`src/rtl/mc_ctrl.sv`:
```
// Multi-cycle MIPS-subset control unit: FETCH/DECODE/EXE/MEM/WB/HALT sequencer
// that produces the datapath strobes and mux selects for each instruction.
module mc_ctrl #(
    parameter int TRAP_ON_ILLEGAL = 0
) (
    input  logic       clk,
    input  logic       reset,
    input  logic [5:0] op,
    input  logic [5:0] func,
    input  logic       zero,
    output logic       pc_wr,
    output logic [1:0] npc_sel,
    output logic       ir_wr,
    output logic       reg_wr,
    output logic [1:0] reg_dst,
    output logic       alu_src,
    output logic [2:0] alu_op,
    output logic       ext_op,
    output logic       mem_wr,
    output logic [1:0] mem_to_reg,
    output logic [2:0] state,
    output logic       instr_done
);

    typedef enum logic [2:0] {
        FETCH  = 3'd0,
        DECODE = 3'd1,
        EXE    = 3'd2,
        MEM    = 3'd3,
        WB     = 3'd4,
        HALT   = 3'd5
    } state_t;

    localparam bit TRAP = (TRAP_ON_ILLEGAL != 0);

    state_t cur, nxt;

    logic r_type, is_addu, is_subu, is_jr, is_ori, is_lui;
    logic is_lw, is_sw, is_beq, is_j, is_jal, legal;

    assign r_type  = (op == 6'h00);
    assign is_addu = r_type && (func == 6'h21);
    assign is_subu = r_type && (func == 6'h23);
    assign is_jr   = r_type && (func == 6'h08);
    assign is_ori  = (op == 6'h0D);
    assign is_lui  = (op == 6'h0F);
    assign is_lw   = (op == 6'h23);
    assign is_sw   = (op == 6'h2B);
    assign is_beq  = (op == 6'h04);
    assign is_j    = (op == 6'h02);
    assign is_jal  = (op == 6'h03);
    assign legal   = is_addu | is_subu | is_jr | is_ori | is_lui |
                     is_lw | is_sw | is_beq | is_j | is_jal;

    // ALU selects depend only on the held opcode, so they stay stable from EXE through MEM/WB
    logic       sel_src, sel_ext;
    logic [2:0] sel_aop;

    always_comb begin
        sel_src = 1'b0;
        sel_aop = 3'd0;
        sel_ext = 1'b0;
        if (is_subu || is_beq) sel_aop = 3'd1;
        if (is_ori) begin
            sel_src = 1'b1;
            sel_aop = 3'd2;
        end
        if (is_lui) begin
            sel_src = 1'b1;
            sel_aop = 3'd3;
        end
        if (is_lw || is_sw) begin
            sel_src = 1'b1;
            sel_ext = 1'b1;
        end
    end

    logic       pc_wr_c, ir_wr_c, reg_wr_c, alu_src_c, ext_op_c, mem_wr_c;
    logic [1:0] npc_sel_c, reg_dst_c, mem_to_reg_c;
    logic [2:0] alu_op_c;

    always_comb begin
        nxt          = FETCH;
        pc_wr_c      = 1'b0;
        npc_sel_c    = 2'd0;
        ir_wr_c      = 1'b0;
        reg_wr_c     = 1'b0;
        reg_dst_c    = 2'd0;
        alu_src_c    = 1'b0;
        alu_op_c     = 3'd0;
        ext_op_c     = 1'b0;
        mem_wr_c     = 1'b0;
        mem_to_reg_c = 2'd0;
        case (cur)
            FETCH: begin
                ir_wr_c = 1'b1;
                pc_wr_c = 1'b1;
                nxt     = DECODE;
            end
            DECODE: begin
                if (is_j || is_jal) begin
                    pc_wr_c   = 1'b1;
                    npc_sel_c = 2'd2;
                    if (is_jal) begin
                        reg_wr_c     = 1'b1;
                        reg_dst_c    = 2'd2;
                        mem_to_reg_c = 2'd2;
                    end
                end else if (is_jr) begin
                    pc_wr_c   = 1'b1;
                    npc_sel_c = 2'd3;
                end else if (!legal) begin
                    nxt = TRAP ? HALT : FETCH;
                end else begin
                    nxt = EXE;
                end
            end
            EXE: begin
                alu_src_c = sel_src;
                alu_op_c  = sel_aop;
                ext_op_c  = sel_ext;
                if (is_beq) begin
                    pc_wr_c   = zero;
                    npc_sel_c = 2'd1;
                end else if (is_lw || is_sw) begin
                    nxt = MEM;
                end else if (is_addu || is_subu || is_ori || is_lui) begin
                    nxt = WB;
                end
            end
            MEM: begin
                alu_src_c = sel_src;
                alu_op_c  = sel_aop;
                ext_op_c  = sel_ext;
                if (is_sw) mem_wr_c = 1'b1;
                else if (is_lw) nxt = WB;
            end
            WB: begin
                alu_src_c    = sel_src;
                alu_op_c     = sel_aop;
                ext_op_c     = sel_ext;
                reg_wr_c     = 1'b1;
                reg_dst_c    = r_type ? 2'd1 : 2'd0;
                mem_to_reg_c = is_lw ? 2'd1 : 2'd0;
            end
            HALT: nxt = HALT;
            default: nxt = FETCH;
        endcase
    end

    always_ff @(posedge clk) begin
        if (reset) cur <= FETCH;
        else       cur <= nxt;
    end

    // Reset forces every output low in the same cycle, even mid-instruction or in HALT
    assign pc_wr      = pc_wr_c & ~reset;
    assign npc_sel    = reset ? 2'd0 : npc_sel_c;
    assign ir_wr      = ir_wr_c & ~reset;
    assign reg_wr     = reg_wr_c & ~reset;
    assign reg_dst    = reset ? 2'd0 : reg_dst_c;
    assign alu_src    = alu_src_c & ~reset;
    assign alu_op     = reset ? 3'd0 : alu_op_c;
    assign ext_op     = ext_op_c & ~reset;
    assign mem_wr     = mem_wr_c & ~reset;
    assign mem_to_reg = reset ? 2'd0 : mem_to_reg_c;
    assign state      = reset ? 3'd0 : cur;
    assign instr_done = ~reset && (nxt == FETCH) && (cur != FETCH);

endmodule

```
`config.mk`:
```
export PLATFORM = asap7
export DESIGN_NAME = mc_ctrl
export DESIGN_NICKNAME = d
export VERILOG_FILES = /design/src/rtl/mc_ctrl.sv
export SDC_FILE = /design/constraint.sdc
export NUM_CORES = 1
export LEC_CHECK = 0
export BUFFER_PORTS_ARGS = -buffer_cell BUFx2_ASAP7_75t_R
export CORE_MARGIN = 1.5
export CORE_UTILIZATION = 35
export CORNER = BC
export CTS_CLUSTER_DIAMETER = 5
export DETAILED_ROUTE_END_ITERATION = 8
export GPL_ROUTABILITY_DRIVEN = 0
export PLACE_DENSITY = 0.7
export SLEW_MARGIN = 20
export SYNTH_ARGS = -nofsm -noshare
export SYNTH_HDL_FRONTEND = slang
export SYNTH_SLANG_ARGS = --single-unit
```
`constraint.sdc`:
```
# times in ps, capacitances in fF
create_clock -name clk -period 606 [get_ports clk]
set_input_delay 181.8 -clock clk [delete_from_list [all_inputs] [get_ports clk]]
set_output_delay 181.8 -clock clk [all_outputs]
set_load 3 [all_outputs]
```
==> out/metrics.cfg, run 1 <==
[outcome]
status = finished clean

[global_routing]
grt_pass1_wl_um = 349
overflow = 0
first_global_vias = 803
grt_max_degree = 9
grt_usage = 0.0437

[power_and_ir_drop]
p_total_w = 0.0000318
p_per_area_nw_per_um2 = 2860
leakage_nw = 6.75
max-vdd-ir-drop_mv = 1.39

[floorplan]
die_x_um = 7.82
die_area_um2 = 61.2
die_h_um = 7.82
start_util = 0.369
core_um2 = 22.1
row_count = 17
io_pins = 34

[timing]
rsz0062_at_grt = false
skew_ps = 0.845
fin_crit_ps = 546
setup-tns-final_ps = 0
worst_slack_ps = 59.6
relSlewSlack = 0.850
finalSetupViolCount = 0
fmax_mhz = 1830
final.period_utilization = 0.902
slew_viol_final = 0
hold_violations = 0
tightest_slew_ps = 48.2

[setup_path]
crit_path_max_fanout = 6
critPathRequiredTime_ps = 424
critPathLaunchType = primary input
crit_path_frequent_cell = OR4x1
criticalPathCategory = primary input to output port
cpPeakStageDelay_ps = 36
cp_num_buf_inv = 2
worst_path_max_delay_cell = OR4x1
r2r_end = cur[1]
critical_path.top_delay_family = simple AND/OR/NAND/NOR gates
setup.worst_path.end_class = output port
arrival_ps = 365
worst_r2r_path_depth = 5
r2r_start = cur[0]
ff2ff_setup_slack_ps = 453
crit_chain = BUFx2 -> OR4x1 -> OR4x1 -> OR4x1 -> AO32x1 -> AND4x2 -> BUFx2

[logic_synthesis]
synth_seq_cells = 3
syn_nets = 100
netlist_area_um2 = 8.14
syn_avg_cell_area_um2 = 0.0957
synth_cell_types = 25
synth_cells = 85
yosysSeqAreaShare = 0.108
yosysWarnings = 1

[detailed_routing]
ant_nets = 0
viasPerCell = 5.84
vias = 859
wl_m2_um = 82
wirelength_um = 219
highest_layer = M5
wl_m3_um = 96
drt-initial-drc-count = 27
route.m4.wl_um = 28
routedWlPerCell_um = 1.49
drc = 0
dr.pass1.iters = 2

[clock_network]
clkSinkCount = 3
cts_hold_buf = 0
path_clk_slew_ps = 7
cts_inserted_buffers = 3
cts_setup_buffers = 0
cts_max_level = 1
cts_resized = 0
clockRootBuffer = BUFx2
cts_max_path_buffers = 2
cts_tree = built
insertion_delay_ps = 25

[final_layout]
drive_gt1_frac = 0.487
area_growth_syn_to_layout_pct = 36.7
antenna_cells = 0
fin_cells = 147
reg_top3 = cur x3
num-fill-cells = 136
largest_reg_flops = 3
largest_register = cur
fin_nets = 129

[flow_run]
drv_cap = 0

[hold_path]
hold_class = flop to flop
hold_path_end = cur[2]
min_path_cells = 2
hp-start = cur[0]

[placed_design]
hpwl_um = 192
pre_cts_ws_ps = 60.7
dpl.cell_count = 143
io_buffers = 32

==> kinds of logic (layout without fill, tap and decap cells) <==
group | Yosys count | in the layout | synth area share
buffers and inverters | 23 | 51 | 0.158
DFF | 3 | 3 | 0.108
AOI/OAI and AO/OA | 13 | 13 | 0.197
other | 1 | 1 | 0.00538
and+or+nand+nor | 45 | 45 | 0.532
==> layout by cell type, fill, tap and decap left out, types with 4 or more instances in the layout <==
cell / netlist / final
INVx1: 15 / 15
AND3x1: 6 / 6
AND2x2: 7 / 7
OR3x1: 4 / 4
NOR2x1: 8 / 8
OR4x1: 4 / 4
BUFx2: 6 / 36
OA211x2: 4 / 4
==> synthesized netlist by cell type <==
cell type	number	share of area
OA31x2	1	0.027
AO22x1	1	0.016
OA21x2	2	0.025
BUFx4	1	0.013
OAI21x1	2	0.029
OA211x2	4	0.057
OR3x1	4	0.043
OR4x1	4	0.050
NOR3x1	1	0.020
OR2x2	2	0.022
NOR2x1	8	0.086
INVx1	15	0.081
AND5x1	3	0.043
DFFHQNx1	3	0.11
BUFx2	6	0.054
NAND2x1	3	0.032
AO32x1	3	0.043
BUFx3	1	0.011
AND4x1	1	0.013
OR5x1	3	0.043
AND3x1	6	0.065
AND4x2	2	0.029
TIELOx1	1	0.0054
AND2x2	7	0.075
OR3x2	1	0.013
==> routing by layer <==
metal  GRT usage  vias up
M1             -      354
M2        0.0923      428
M3        0.0801       63
M4        0.0220       14
M5        0.0203        0
M7             0        -
M6             0        0
==> worst register-to-register path, stage by stage, from the launching register on <==
cell      delay, ps
DFFHQNx1         53
INVx1            23
OA211x2          24
OAI21x1           8
AO32x1           26
NOR2x1            8
==> report_power, final <==
part	switching [W]	total, W	internal, W
Sequential	0.000000569	0.00000840	0.00000783
Clock	0.00000381	0.0000124	0.00000860
Combinational	0.00000627	0.0000110	0.00000474
Total	0.0000107	0.0000318	0.0000212
==> worst max path at each step <==
stage          startpoint         end  slack, ps  cells after the start
2_1_floorplan       op[2]  instr_done         99                      5
3_3_place_gp        op[3]  instr_done         64                      7
3_5_place_dp        op[3]  instr_done         61                      7
4_1_cts             op[3]  instr_done         60                      7
5_1_grt             op[3]  instr_done         56                      7
6_report            op[3]  instr_done         60                      7
==> per-stage QoR <==
stage	cell area, µm²	hold WS, ps	utilization
3_3_place_gp	10.8	69.9	0.491
5_1_grt	11.1	72.3	0.504
4_1_cts	11.1	71.0	0.504
2_1_floorplan	8.14	68.4	-
3_5_place_dp	10.8	71.1	0.491
6_report	11.1	71.1	0.504
==> cell type report <==
class | count | area [µm²] | share of cell area
repair buffers | 32 | 2.33 | 0.210
tie cells | 1 | 0.0437 | 0.00393
inverters | 15 | 0.656 | 0.0590
well taps | 34 | 0.991 | 0.0891
flip-flops and latches | 3 | 0.875 | 0.0786
clock buffers | 4 | 0.292 | 0.0262
multi-input cells | 58 | 5.93 | 0.533
Note: power is estimated with default switching activity, not from simulation.
==> run 2: changes to the inputs <==
- clock period: 606 -> 699 ps (I/O delays scaled with it)
==> run 2 against run 1 <==
Compared with the run above: first-iteration DRC count shrank 22%; critical path type unchanged; setup slack better by 37 ps; utilization unchanged; largest cell class unchanged; register-to-register slack improved by 92 ps; clock skew rose by 0.17 ps; clock power shrank 12%.
==> out/metrics.cfg, run 2 (synthesis results as in run 1) <==
[clock_network]
path_clk_slew_ps = 7
cts_setup_buffers = 0
clockRootBuffer = BUFx2
clkSinkCount = 3
cts_tree = built
cts_max_path_buffers = 2
cts_hold_buf = 0
cts_inserted_buffers = 3
cts_resized = 0
cts_max_level = 1
insertion_delay_ps = 25

[placed_design]
hpwl_um = 192
pre_cts_ws_ps = 98.0
io_buffers = 32

[detailed_routing]
routedWlPerCell_um = 1.50
dr.pass1.iters = 2
drt-initial-drc-count = 21
wirelength_um = 220
viasPerCell = 6.13
vias = 901
ant_nets = 0
drc = 0

[setup_path]
criticalPathCategory = primary input to output port
worst_path_max_delay_cell = OR4x1
cpPeakStageDelay_ps = 36
crit_chain = BUFx2 -> OR4x1 -> OR4x1 -> OR4x1 -> AO32x1 -> AND4x2 -> BUFx2
crit_path_max_fanout = 6
worst_r2r_path_depth = 5
crit_path_frequent_cell = OR4x1
setup.worst_path.end_class = output port
arrival_ps = 393
critPathRequiredTime_ps = 489
critPathLaunchType = primary input

[final_layout]
largest_reg_flops = 3
num-fill-cells = 134
antenna_cells = 0
final_cell_mix = BUFx2 (36), INVx1 (15), NOR2x1 (8)
layout_commonest_cell = BUFx2
fin_nets = 129
area_growth_syn_to_layout_pct = 36.7
drive_gt1_frac = 0.487
reg_top3 = cur x3
largest_register = cur

[timing]
relSlewSlack = 0.850
fmax_mhz = 1660
tightest_slew_ps = 48.0
finalSetupViolCount = 0
fin_crit_ps = 602
timing.hold.ws_ps = 71.5
final.period_utilization = 0.862
setup-tns-final_ps = 0
hold_violations = 0
skew_ps = 1.02
rsz0062_at_grt = false
slew_viol_final = 0
worst_slack_ps = 96.7

[floorplan]
die_x_um = 7.82
core_um2 = 22.1
row_count = 17
die_area_um2 = 61.2
io_pins = 34
start_util = 0.369
die_h_um = 7.82

[flow_run]
drv_cap = 0

[hold_path]
hold_class = flop to flop
min_path_cells = 2

[power_and_ir_drop]
leakage_nw = 6.75
max-vdd-ir-drop_mv = 1.20
power.share.sequential = 0.263
swShare = 0.337
power_frac_comb = 0.345
p_int_w = 0.0000183
p_per_area_nw_per_um2 = 2490
clkPwrFrac = 0.392
p_total_w = 0.0000277
p_sw_w = 0.00000934

[outcome]
status = finished clean

[global_routing]
grt_pass1_wl_um = 347
overflow = 0
grt_usage = 0.0435
first_global_vias = 817
grt_max_degree = 9

==> run 2: final cells by class <==
class                      instances  area, µm²  area share
timing repair buffer              32       2.33       0.210
sequential                         3      0.875      0.0786
tap                               34      0.991      0.0891
multi-input combinational         58       5.93       0.533
inverter                          15      0.656      0.0590
clock buffer                       4      0.292      0.0262
tie                                1     0.0437     0.00393
==> run 2: per-stage QoR <==
stage	util	std cells	instance area (µm²)
2_1_floorplan	-	85	8.14
3_3_place_gp	0.491	143	10.8
3_5_place_dp	0.491	143	10.8
4_1_cts	0.504	147	11.1
5_1_grt	0.504	147	11.1
6_report	0.504	147	11.1
==> run 2: path summary, 6_finish.rpt <==
check / startpoint / end / slack, ps
min: cur[0] / cur[2] / 72
max reg2reg: cur[0] / cur[1] / 545
min reg2reg: cur[0] / cur[2] / 72
max: op[3] / instr_done / 97
==> run 2: per-layer routing <==
layer  share of wire  track usage  wire length, µm
M7                 0            0                0
M6                 0            0                0
M5             0.059       0.0217               13
M4              0.13       0.0213               28
M3              0.44       0.0801               97
M2              0.37       0.0905               81
==> run 2: power by group through the flow <==
stage / clock network (W) / registers, W / logic (W)
final: 0.0000109 / 0.00000728 / 0.00000956
after CTS: 0.0000110 / 0.00000727 / 0.00000952
after global routing: 0.0000114 / 0.00000729 / 0.00000994
after detailed placement: 0 / 0.00000739 / 0.00000950
after global placement: 0 / 0.00000739 / 0.00000944
after floorplan: 0 / 0.00000698 / 0.00000698
==> run 2: worst max-delay path: cells and delay by family <==
kind            cells  cell delay (ps)
buf+inv             2               32
compound gates      1               29
simple gates        4              120
==> run 3: changes to the inputs <==
- PLACE_DENSITY: 0.7 -> 0.72
- clock period: 699 -> 480 ps (I/O delays scaled with it)
==> run 3 against run 2 <==
Compared with the run above: via count down 6.2%; global-route usage about the same; largest cell class unchanged; utilization unchanged; hold slack about the same; wire length up 1.4%; combinational power up 45%; sequential share of layout area unchanged; die area unchanged; flip-flop and latch count unchanged; cell count unchanged; clock skew about the same.
==> out/metrics.cfg, run 3 (synthesis results as in run 1) <==
[setup_path]
cp_num_buf_inv = 2
arrival_ps = 327
cpPeakStageDelay_ps = 36
crit_path_frequent_cell = OR4x1
critical_path.top_delay_family = simple AND/OR/NAND/NOR gates
critPathRequiredTime_ps = 336
crit_path_max_fanout = 6
worst_path_max_delay_cell = OR4x1
critPathLaunchType = primary input
setup.worst_path.end_class = output port
crit_chain = BUFx2 -> OR4x1 -> OR4x1 -> OR4x1 -> AO32x1 -> AND4x2 -> BUFx2
criticalPathCategory = primary input to output port

[power_and_ir_drop]
p_total_w = 0.0000403
leakage_nw = 6.75
max-vdd-ir-drop_mv = 1.52
p_per_area_nw_per_um2 = 3630

[timing]
fin_crit_ps = 471
final.period_utilization = 0.981
rsz0062_at_grt = false
slew_viol_final = 0
finalSetupViolCount = 0
hold_violations = 0
setup-tns-final_ps = 0
timing.hold.ws_ps = 71.5
tightest_slew_ps = 48.1
relSlewSlack = 0.850
fmax_mhz = 2120
skew_ps = 0.988

[final_layout]
finish.utilization = 0.504
layout_commonest_cell = BUFx2
area_growth_syn_to_layout_pct = 36.7
reg_top3 = cur x3
fin_nets = 129
largest_register = cur
antenna_cells = 0
fin_cells = 147
final_cell_mix = BUFx2 (36), INVx1 (15), NOR2x1 (8)
drive_gt1_frac = 0.487
largest_reg_flops = 3

[global_routing]
grt_max_degree = 9
first_global_vias = 839
grt_pass1_wl_um = 359
grt_usage = 0.0439
overflow = 0

[clock_network]
cts_resized = 0
cts_setup_buffers = 0
insertion_delay_ps = 25
cts_tree = built
cts_max_level = 1
cts_max_path_buffers = 2
cts_inserted_buffers = 3
clockRootBuffer = BUFx2
path_clk_slew_ps = 7
clkSinkCount = 3
cts_hold_buf = 0

[floorplan]
die_x_um = 7.82
die_h_um = 7.82
core_um2 = 22.1
io_pins = 34
row_count = 17
die_area_um2 = 61.2
start_util = 0.369

[detailed_routing]
viasPerCell = 5.75
drt-initial-drc-count = 25
wl_m3_um = 98
dr.pass1.iters = 3
wirelength_um = 223
wl_m2_um = 90
vias = 845
drc = 0
routedWlPerCell_um = 1.52
ant_nets = 0
route.m4.wl_um = 18

[outcome]
status = finished clean

[placed_design]
dpl.cell_count = 143
io_buffers = 32
hpwl_um = 195

[flow_run]
drv_cap = 0

[hold_path]
hold_class = flop to flop

==> run 3: cell counts in the layout (fill, tap and decap cells not counted) <==
No cell type changed its count.
==> run 3: worst min-delay path: stages (launching register included) <==
cell and delay, ps:
DFFHQNx1 49, AO32x1 25, NOR2x1 7
==> run 3: metal layers <==
metal  share of wire  track usage  up-vias
M6                 0            0        0
M3              0.44       0.0812       54
M2              0.40       0.0997      420
M7                 0            0        -
M5             0.067       0.0231        0
M1                 -            -      354
M4             0.081       0.0110       17
==> run 3: through the flow <==
stage          cell area (µm²)  setup WS [ps]
2_1_floorplan             8.14           48.2
3_3_place_gp              10.8           13.9
3_5_place_dp              10.8           9.94
4_1_cts                   11.1           9.62
5_1_grt                   11.1           5.70
6_report                  11.1           9.22
==> run 3: final timing paths <==
check	from	end	slack, ps	cells past startpoint
setup / recovery	op[3]	instr_done	9	7
hold / removal	cur[0]	cur[2]	72	2
setup reg to reg	cur[0]	cur[1]	328	5
hold reg to reg	cur[0]	cur[2]	72	2
==> run 3: cell type report <==
cell class                 count  area, µm²
inverter                      15      0.656
tap                           34      0.991
timing repair buffer          32       2.33
fill                         137       10.9
clock buffer                   4      0.292
multi-input combinational     58       5.93
sequential                     3      0.875
tie                            1     0.0437
==> run 3: where the power goes <==
part | internal, W | leakage [nW] | total [W] | switching, W
combinational | 0.00000598 | 6.09 | 0.0000139 | 0.00000788
sequential | 0.00000987 | 0.487 | 0.0000106 | 0.000000717
clock | 0.0000109 | 0.174 | 0.0000159 | 0.00000502
total | 0.0000267 | 6.75 | 0.0000403 | 0.0000136
